$ cat src/rtl/serial_add_sub_pkg.sv
// rtl/serial_add_sub_pkg.sv - shared encodings for the bit-serial adder/subtractor
package serial_add_sub_pkg;

  localparam int   SAS_DEFAULT_WIDTH = 32;
  localparam logic SAS_OP_ADD = 1'b0;
  localparam logic SAS_OP_SUB = 1'b1;

  typedef enum logic [1:0] {
    SAS_IDLE = 2'd0,
    SAS_RUN  = 2'd1,
    SAS_DONE = 2'd2
  } sas_state_t;

endpackage

$ cat src/rtl/serial_add_sub_full_adder.sv
// rtl/serial_add_sub_full_adder.sv - single-bit full adder slice
module serial_add_sub_full_adder (
  input  logic a,
  input  logic b,
  input  logic ci,
  output logic s,
  output logic co
);

  assign s  = a ^ b ^ ci;
  assign co = (a & b) | (ci & (a ^ b));

endmodule

$ cat src/rtl/serial_add_sub.sv
// rtl/serial_add_sub.sv - bit-serial 2's-complement add/sub, LSB first
// One full-adder slice per clock; carry is held in a flop between bit steps.
module serial_add_sub
  import serial_add_sub_pkg::*;
#(
  parameter int DATA_WIDTH = SAS_DEFAULT_WIDTH,
  parameter int CNT_WIDTH  = 6
) (
  input  logic                  CLK,
  input  logic                  RST,
  input  logic                  START,
  input  logic                  OP,
  input  logic [DATA_WIDTH-1:0] A,
  input  logic [DATA_WIDTH-1:0] B,
  output logic                  BUSY,
  output logic                  DONE,
  output logic [DATA_WIDTH-1:0] R,
  output logic                  CO,
  output logic                  OVF
);

  sas_state_t            state;
  logic [DATA_WIDTH-1:0] a_sr;
  logic [DATA_WIDTH-1:0] b_sr;
  logic [DATA_WIDTH-1:0] r_sr;
  logic [CNT_WIDTH-1:0]  cnt;
  logic                  carry;
  logic                  s_fa;
  logic                  co_fa;
  logic                  msb_step;

  serial_add_sub_full_adder u_fa (
    .a  (a_sr[0]),
    .b  (b_sr[0]),
    .ci (carry),
    .s  (s_fa),
    .co (co_fa)
  );

  assign msb_step = (cnt == CNT_WIDTH'(DATA_WIDTH - 1));

  always_ff @(posedge CLK or posedge RST) begin
    if (RST) begin
      state <= SAS_IDLE;
      a_sr  <= '0;
      b_sr  <= '0;
      r_sr  <= '0;
      cnt   <= '0;
      carry <= 1'b0;
      BUSY  <= 1'b0;
      DONE  <= 1'b0;
      R     <= '0;
      CO    <= 1'b0;
      OVF   <= 1'b0;
    end else begin
      case (state)
        SAS_IDLE: begin
          DONE <= 1'b0;
          if (START) begin
            // Subtract is A + ~B + 1: invert B here and seed the carry with 1.
            a_sr  <= A;
            b_sr  <= B ^ {DATA_WIDTH{OP}};
            carry <= (OP == SAS_OP_SUB);
            cnt   <= '0;
            r_sr  <= '0;
            BUSY  <= 1'b1;
            state <= SAS_RUN;
          end
        end
        SAS_RUN: begin
          r_sr  <= {s_fa, r_sr[DATA_WIDTH-1:1]};
          a_sr  <= a_sr >> 1;
          b_sr  <= b_sr >> 1;
          carry <= co_fa;
          cnt   <= cnt + 1'b1;
          if (msb_step) begin
            // carry here is the carry into the MSB, needed for signed overflow.
            R     <= {s_fa, r_sr[DATA_WIDTH-1:1]};
            CO    <= co_fa;
            OVF   <= carry ^ co_fa;
            DONE  <= 1'b1;
            state <= SAS_DONE;
          end
        end
        SAS_DONE: begin
          DONE  <= 1'b0;
          BUSY  <= 1'b0;
          state <= SAS_IDLE;
        end
        default: begin
          DONE  <= 1'b0;
          BUSY  <= 1'b0;
          state <= SAS_IDLE;
        end
      endcase
    end
  end

endmodule

$ cat config.mk
export PLATFORM = ihp-sg13g2
export DESIGN_NAME = serial_add_sub
export DESIGN_NICKNAME = d
export VERILOG_FILES = /design/src/rtl/serial_add_sub_pkg.sv /design/src/rtl/serial_add_sub_full_adder.sv /design/src/rtl/serial_add_sub.sv
export SDC_FILE = /design/constraint.sdc
export NUM_CORES = 1
export LEC_CHECK = 0
export BUFFER_PORTS_ARGS = -buffer_cell sg13g2_buf_2
export CAP_MARGIN = 25
export CORE_UTILIZATION = 60
export CTS_BUF_LIST = sg13g2_buf_16
export DETAILED_ROUTE_END_ITERATION = 10
export HOLD_SLACK_MARGIN = 0.03
export PLACE_DENSITY = 0.95
export SYNTH_ARGS = -nofsm -noshare
export SYNTH_HDL_FRONTEND = slang
export SYNTH_HIERARCHICAL = 1
export SYNTH_SLANG_ARGS = --single-unit
$ cat constraint.sdc
create_clock -name CLK -period 8.3 [get_ports CLK]
set_clock_uncertainty 0.15 [all_clocks]
set_input_delay 1.245 -clock CLK [delete_from_list [all_inputs] [get_ports CLK]]
set_output_delay 1.245 -clock CLK [all_outputs]
set_load 0.01 [all_outputs]
==> run summary, run 1 <==
The flow ran to the end, but the final reports show violations. The final reports fail on max-fanout violations. The tools report the static power due to leakage as 447 nW. The slowest stage of the critical path is the o21ai_1 cell. The internal power of the cells totals 2.53 mW. The total congestion overflow after global routing came out at 0. The number of buffers and inverters on the critical path is 6. At the placement stage, the worst setup path has a slack of 5.49 ns. The average wire per cell in the routed design is 30.0 um.

Counting distinct cell types in the post-synthesis netlist gives 27. The number of sinks driven by the clock tree was 140. The synthesized flop and latch total is 140. The tools report the Metal2 wire length as 12,800 um.

The share of power burned in combinational logic is 19.6%, and the number of search-and-repair iterations in the first detailed-routing pass is 4. In this run the post-CTS setup repair buffer count came out at 0. The tools report the tap cell count as 0. Headroom to the max-slew limit came out at 85.4%. The largest single stage delay on the critical path is 0.23 ns.

The die covers 31,100 sq um. Setup repair after global routing left no endpoint under its margin. Aggregate negative setup slack: 0 ns. Among cell families on the critical path, the largest total delay comes from buffers and inverters.

The run gives 0 as the total of endpoints with negative setup slack in the final report. Registers are responsible for 44.7% of the overall power. Dividing the final minimum period by the clock period gives 31.7%. The min-delay analysis places its worst path in the category flop to flop.

The signal on the critical path passes through buf_2, o21ai_1, buf_1, buf_1, buf_1, buf_1, buf_1, a21o_1. After detailed routing, the number of vias per cell comes to 6.39. The logs give 5,031 for the via count of the first global-routing pass and 0.492 for the weighted congestion reported at the end of routability-driven placement. The max-fanout violation count was 1; the worst setup margin was 5.67 ns. The total of warnings raised by yosys came out at 4. The first global-routing pass estimated 35,900 um of wire. Minimum clock period after layout: 2.63 ns.

The starting utilization of the core area came out at 60.9%. The initial antenna violation count came out at 0. The analysis attributes to net switching a power of 699 uW. In this run the count of I/O pins placed on the die edge is 104. Entering global routing, the biggest net connects 17 pins. The total count of hold-check failures in the final report was 0; the maximum buffer depth of the clock tree was 3. In this run the power density over the cells is 213 nW/um^2. Data on the critical path is required at its endpoint by 8.31 ns. At the worst endpoint, the arrival time is 2.64 ns. The wire-length estimate of the detail-placed layout is 15,400 um. The logs give 10,100 uV for the maximum vdd drop and 12,000 sq um for the netlist area before placement. The slew at the pin closest to its max-slew limit was 0.366 ns; the switching power as a share of total power was 21.6%. The core region is 19,700 sq um. Sort of element at the start of the critical path: an input pin. The run gives 0 as the final antenna diode count.

The post-route netlist has 20.8% of its cells at a drive strength greater than 1. Quantity of I/O buffers inserted on ports: 103. Global routing consumed, over all layers together, 9.99% of the routing resources. For the violation count after the first detailed-route iteration, the log shows 303.

Along the worst path, the maximum fanout reaches 8. Of the synthesized area, sequential elements account for 57.3%. Buffers inserted to repair hold after CTS numbered 0. The critical path class is input pin to flop. The run gives 0 as the count of maximum capacitance violations. For this run, design rule violations remaining after detail routing come to 0. Library cell appearing most often on the critical path: buf_1.

The initialized floorplan defines 37 standard-cell rows. The number of nets in the synthesized netlist is 625. Clock-pin slew was measured on the worst setup and hold paths at 0.02 ns. The worst setup path is captured at a flop. The Metal4 layer wire length in the routed design was 998 um.

Summing over every cut layer, the via total after detailed routing is 4,801. The utilization of the core after routing was 77.0%. The final layout contains 809 nets. The area overhead of the layout relative to synthesis is 26.4%, and the mean area per synthesized cell is 21.5 sq um.

CTS placed an instance of buf_16 at the clock tree root. Static timing analysis puts the maximum clock frequency at 381 MHz. At the later pin of the worst-skew pair, clock insertion delay measures 0.28 ns.

Gates resized during post-CTS repair numbered 0. The part of the power in the clock network came out at 35.7%. Synthesis handed over a netlist of 557 instances. The height of the die came out at 176 um.

The post-detailed-route count of antenna-violating nets was 0; the number of levels in the clock H-tree was 5. The number of clock buffers added by TritonCTS is 49. The detailed-route wire length was 22,600 um; the number of slew-limit violations in the final report was 0. Measured along the x axis, the die boundary spans 176 um. Amount of wire on Metal3 after detailed routing: 8720 um. TritonCTS built the clock tree.
[metal layers]
layer   vias to the layer above  global-route usage [%]  share of wire (%)
Metal1                     2392                       -                  -
Metal2                     2243                    27.8                 57
Metal3                      159                    13.1                 39
Metal4                        7                   0.831                4.4
Metal5                        -                       0               0.37
[logic make-up after synthesis]
family | count (synthesis) | synth area share, %
mux | 99 | 15.0
buf+inv | 85 | 6.82
simple gates | 84 | 6.55
compound gates | 114 | 10.1
xor+xnor | 35 | 4.24
flops | 140 | 57.3
[registers in the layout, summed over array words and instances, names as in the netlist, 2 cells and up]
name,count
R,32
a_sr,32
b_sr,32
r_sr,31
cnt,6
state,2
[power groups by stage]
stage	clock [mW]	combinational, mW	sequential, mW
global route	1.19	0.699	1.47
finish	1.15	0.632	1.44
CTS	1.16	0.633	1.44
global placement	0	0.575	1.43
detailed placement	0	0.610	1.44
floorplan	0	0.470	1.42
[synthesized netlist by cell type]
library cell	n	area share, %
nor4_1	2	0.18
nand3b_1	1	0.11
buf_8	2	0.39
and2_1	32	2.4
buf_16	4	1.5
nor3_2	1	0.14
a22oi_1	33	3.0
dfrbpq_1	140	57
buf_4	8	0.97
nand2b_2	2	0.24
nor2b_1	2	0.15
nand2b_1	32	2.4
mux2_1	99	15
a21o_1	33	3.5
a21oi_1	9	0.68
nand4_1	1	0.091
nand2_1	2	0.12
o21ai_1	39	3.0
xor2_1	32	3.9
nand3_1	2	0.15
buf_2	20	1.5
xnor2_1	3	0.36
nor3_1	2	0.15
nor2_1	4	0.24
or3_2	1	0.12
buf_1	7	0.42
inv_1	44	2.0
[final cells by class]
type | count | area (sq um)
inverter | 44 | 240
clock inverter | 12 | 65.3
sequential | 140 | 6860
fill | 666 | 4530
clock buffer | 49 | 2220
multi-input combinational | 332 | 4300
timing repair buffer | 174 | 1450
[worst min-delay path, delay by kind of cell (launching register included)]
family / cells / cell delay, ns
compound gates: 1 / 0.05
buf+inv: 1 / 0.03
flops: 1 / 0.17
[layout by cell type, fill, tap and decap left out]
cell,Yosys,final
a21o_1,33,33
a21oi_1,9,9
a22oi_1,33,33
and2_1,32,32
buf_1,7,71
buf_16,4,49
buf_2,20,103
dfrbpq_1,140,140
inv_1,44,56
mux2_1,99,99
nand2_1,2,2
nand2b_1,32,32
nand2b_2,2,2
nand3_1,2,2
nand3b_1,1,1
nand4_1,1,1
nor2_1,4,4
nor2b_1,2,2
nor3_1,2,2
nor3_2,1,1
nor4_1,2,2
o21ai_1,39,39
or3_2,1,1
xnor2_1,3,3
xor2_1,32,32
[per-stage QoR]
step | total power, mW | cells | hold WS, ns | area [sq um]
finish | 3.23 | 751 | 0.144 | 15100
CTS | 3.23 | 751 | 0.145 | 15100
floorplan | 1.89 | 557 | 0.120 | 12000
global placement | 2.00 | 690 | 0.132 | 12800
global route | 3.35 | 751 | 0.159 | 15100
detailed placement | 2.05 | 690 | 0.137 | 12800
[final timing paths]
path | start | endpoint | slack (ns) | cells past startpoint
worst min register to register | b_sr[14]$_DFFE_PP0P_ | b_sr[14]$_DFFE_PP0P_ | 0.14 | 2
worst max-delay path | START | r_sr[20]$_DFFE_PP0P_ | 5.67 | 8
min in group asynchronous | RST | R[18]$_DFFE_PP0P_ | 1.14 | 2
max in group asynchronous | RST | a_sr[20]$_DFFE_PP0P_ | 5.79 | 7
worst max register to register | state[0]$_DFFE_PP0P_ | r_sr[20]$_DFFE_PP0P_ | 6.47 | 7
worst min-delay path | b_sr[14]$_DFFE_PP0P_ | b_sr[14]$_DFFE_PP0P_ | 0.14 | 2
(Power assumes the default switching activity.)
==> run 2: changes to the inputs <==
--- a/config.mk
+++ b/config.mk
@@ -7,11 +7,11 @@
 export LEC_CHECK = 0
 export BUFFER_PORTS_ARGS = -buffer_cell sg13g2_buf_2
 export CAP_MARGIN = 25
-export CORE_UTILIZATION = 60
+export CORE_UTILIZATION = 57
 export CTS_BUF_LIST = sg13g2_buf_16
 export DETAILED_ROUTE_END_ITERATION = 10
 export HOLD_SLACK_MARGIN = 0.03
-export PLACE_DENSITY = 0.95
+export PLACE_DENSITY = 0.93
 export SYNTH_ARGS = -nofsm -noshare
 export SYNTH_HDL_FRONTEND = slang
 export SYNTH_HIERARCHICAL = 1
==> constraint.sdc (replaced) <==
create_clock -name CLK -period 2.6 [get_ports CLK]
set_clock_uncertainty 0.15 [all_clocks]
set_input_delay 0.39 -clock CLK [delete_from_list [all_inputs] [get_ports CLK]]
set_output_delay 0.39 -clock CLK [all_outputs]
set_load 0.01 [all_outputs]
==> run 2 against run 1 <==
Largest cell class unchanged. The flow still finishes with violations (max-fanout violations). Sequential share of layout area about the same. Wire length decreased by 0.95%. Setup slack got worse by 4.8 ns. Flip-flop and latch count unchanged. First-iteration DRC count decreased by 9.9%. Combinational power increased to 3.2 times the previous value.
==> run summary, run 2 (synthesis gave the netlist of run 1 again) <==
The logs give 0 (unchanged) for the final antenna diode count and 9.42% (-0.57 points) for the aggregate global-route resource usage. Die boundary width: 180 um (+2.1%). The logs give 140 (unchanged) for the number of sinks driven by the clock tree and 0 ns (unchanged) for the aggregate negative setup slack. The worst setup path is launched from a flop. In this run the worst hold path is classified as flop to flop. The utilization of the core after routing was 74.8% (-2.1 points). The critical path's slowest cell was nand4_1. The clock-pin slew on the worst setup and hold paths was 0.02 ns (about the same); the via count of the first global-routing pass was 5,023 (-0.16%). Leaving out fill and tap cells, the most frequent cell in the layout is dfrbpq_1. DRC violation count after routing: 0 (unchanged).

The flow ran to the end, but the final reports show violations. The TritonCTS buffer count was 49 (unchanged). The switching power as a share of total power works out to 21.3% (-0.32 points). For the data required time of the critical path, the log shows 2.61 ns (-5.70 ns). The sort of element at the end of the critical path was a flop.

Worst max-slew margin expressed relative to the limit: 86.1% (+0.74 points). The logs give 819 um (-18%) for the Metal4 layer wire length in the routed design and 0.28 ns (about the same) for the later-pin clock latency in the skew report. Setup repair after global routing left no endpoint under its margin.

The largest net degree at the start of global routing came out at 17 (unchanged). In the layout the commonest cells are dfrbpq_1 (140), buf_2 (105), mux2_1 (99). The quantity of I/O buffers inserted on ports came out at 103 (unchanged). The final critical-path share of the clock period was 67.6%; the share of power burned in registers was 44.8% (about the same). The average wire per cell in the routed design is 29.9 um (-0.55%), and the number of I/O pins is 104 (unchanged). For the placeable core region, the log shows 20,200 sq um (+2.7%). The critical path is of the flop to flop type. The maximum buffer depth of the clock tree was 3 (unchanged); the number of hold buffers added after cts was 0 (unchanged).

The logs give 806 (-0.37%) for the final-stage net count and 481 nW (+7.7%) for the static power due to leakage. The part of the power in the clock network came out at 35.7% (about the same). Slew at the pin closest to its max-slew limit: 0.348 ns (-0.0186 ns). The run gives 2.19 mW (+210%) as the net switching power of the design. The number of levels in the clock H-tree was 5 (unchanged); the achievable clock frequency was 569 MHz. The run gives 10.3 mW (+220%) as the post-route total power. The logs give 0 (unchanged) for the post-CTS repair timing setup buffer count and 22,300 um (-0.95%) for the detailed-route wire length. The fill cell total of the finished layout is 712 (+6.9%), and the ratio of routed vias to standard cells is 6.27 (-1.9%). The die area is 32,400 sq um (+4.2%).

The highest layer touched by signal routing is Metal4. The worst hold path stage count is 2 (unchanged), and the tap cell count is 0 (unchanged). The share of power burned in combinational logic is 19.5% (about the same). The minimum clock period after layout is 1.76 ns. The peak fanout along the critical path was 8 (unchanged). TritonCTS built the clock tree. For the number of instances in the placed design, the log shows 687 (-0.43%).

The violation count after the first detailed-route iteration is 273 (-9.9%), and the max-fanout violation count is 1 (unchanged). For the total congestion overflow after global routing, the log shows 0 (unchanged). The pre-CTS setup slack is 0.858 ns (-4.63 ns).

The total power density per cell area is 678 nW/um^2 (+220%). The standard-cell row count was 37 (unchanged). The via total after detailed routing came out at 4,689 (-2.3%).

The cell-internal power is 8.07 mW (+220%). Maximum vdd drop: 4730 uV (-53%). The logic depth of the worst register-to-register path came out at 5 (-2). Walking the worst path, the cells encountered are nand4_1, nor3_2, buf_1, buf_1, mux2_1. The maximum single-stage delay on the critical path works out to 0.33 ns (+0.10 ns). For the worst setup margin, the log shows 0.842 ns (-4.83 ns).

For the Metal2 wire length, the log shows 12,900 um (+1.2%). The run gives 1.77 ns (-0.87 ns) as the data arrival at the endpoint of the critical path. The tools report the root buffer cell as buf_16. The height of the die works out to 180 um (+2.1%).

The tools report the number of search-and-repair iterations in the first detailed-routing pass as 4 (unchanged). The amount of wire on Metal3 after detailed routing is 8610 um (-1.2%). The weighted congestion reported at the end of routability-driven placement was 0.496 (+0.92%); the area of the multi-input gates was 4300 sq um (unchanged).

The logs give 0 (unchanged) for the count of maximum capacitance violations and 0 (unchanged) for the count of cells resized by post-cts repair. The number of slew-limit violations in the final report was 0 (unchanged). The checks that failed: max-fanout violations.

The post-detailed-placement half-perimeter wirelength is 15,500 um (+0.45%). The largest registers in the layout are R (32), a_sr (32), b_sr (32). The global-route wire length before repair is 34,600 um (-3.5%).

The total count of hold-check failures in the final report came out at 0 (unchanged). The starting utilization of the core area is 59.3% (-1.6 points), and the total of endpoints with negative setup slack in the final report is 0 (unchanged). The filler-free cell count of the finished design was 748 (-0.40%); the share of final-layout standard cells stronger than drive strength 1 was 21.3% (+0.48 points).

The tools report the combined flip-flop and latch cell area as 6860 sq um (unchanged). The run gives 0 (unchanged) as the initial antenna violation count. In this design, the critical path's most frequently occurring cell is buf_1. The post-detailed-route count of antenna-violating nets was 0 (unchanged). Area overhead of the layout relative to synthesis: 26.3%.
## run 2: cell count changes in the layout (fill, tap and decap cells not counted)
cell | before | now
buf_1 | 71 | 66
inv_1 | 56 | 55
buf_2 | 103 | 105
inv_2 | 0 | 1
## run 2: worst paths after layout
| path | startpoint | to | slack (ns) |
|---|---|---|---|
| hold / removal | b_sr[4]$_DFFE_PP0P_ | b_sr[4]$_DFFE_PP0P_ | 0.15 |
| min in group asynchronous | RST | R[25]$_DFFE_PP0P_ | 0.36 |
| setup / recovery | cnt[2]$_DFFE_PP0P_ | R[4]$_DFFE_PP0P_ | 0.84 |
| max in group asynchronous | RST | R[8]$_DFFE_PP0P_ | 1.32 |
| setup reg to reg | cnt[2]$_DFFE_PP0P_ | R[4]$_DFFE_PP0P_ | 0.84 |
| hold reg to reg | b_sr[4]$_DFFE_PP0P_ | b_sr[4]$_DFFE_PP0P_ | 0.15 |
## run 2: layer usage
layer,track usage (%),vias to the layer above
Metal1,-,2379
Metal3,13.0,110
Metal5,0,-
Metal4,0.545,0
Metal2,25.6,2200
## run 2: final cells by class
type | instances | area share, %
repair buffers | 171 | 9.47
clock buffers | 49 | 14.7
inverters | 44 | 1.60
clock inverters | 12 | 0.432
multi-input cells | 332 | 28.4
flip-flops and latches | 140 | 45.4
## run 2: critical path: cells and delay by family (launching register included)
kind / cells / cell delay, ns
DFF: 1 / 0.19
muxes: 1 / 0.21
and+or+nand+nor: 2 / 0.63
buffers and inverters: 2 / 0.45
## run 2: power by group through the flow
stage          Combinational (mW)  Clock (mW)  Sequential, mW
5_1_grt                      2.19        3.78            4.67
4_1_cts                      2.01        3.68            4.60
2_1_floorplan                1.50           0            4.52
6_report                     2.00        3.66            4.59
3_5_place_dp                 1.94           0            4.59
3_3_place_gp                 1.83           0            4.56
## run 2: metrics by stage
stage          hold slack (ns)  area [sq um]
2_1_floorplan            0.120         12000
3_3_place_gp             0.129         12800
3_5_place_dp             0.136         12800
4_1_cts                  0.135         15100
5_1_grt                  0.140         15100
6_report                 0.146         15100
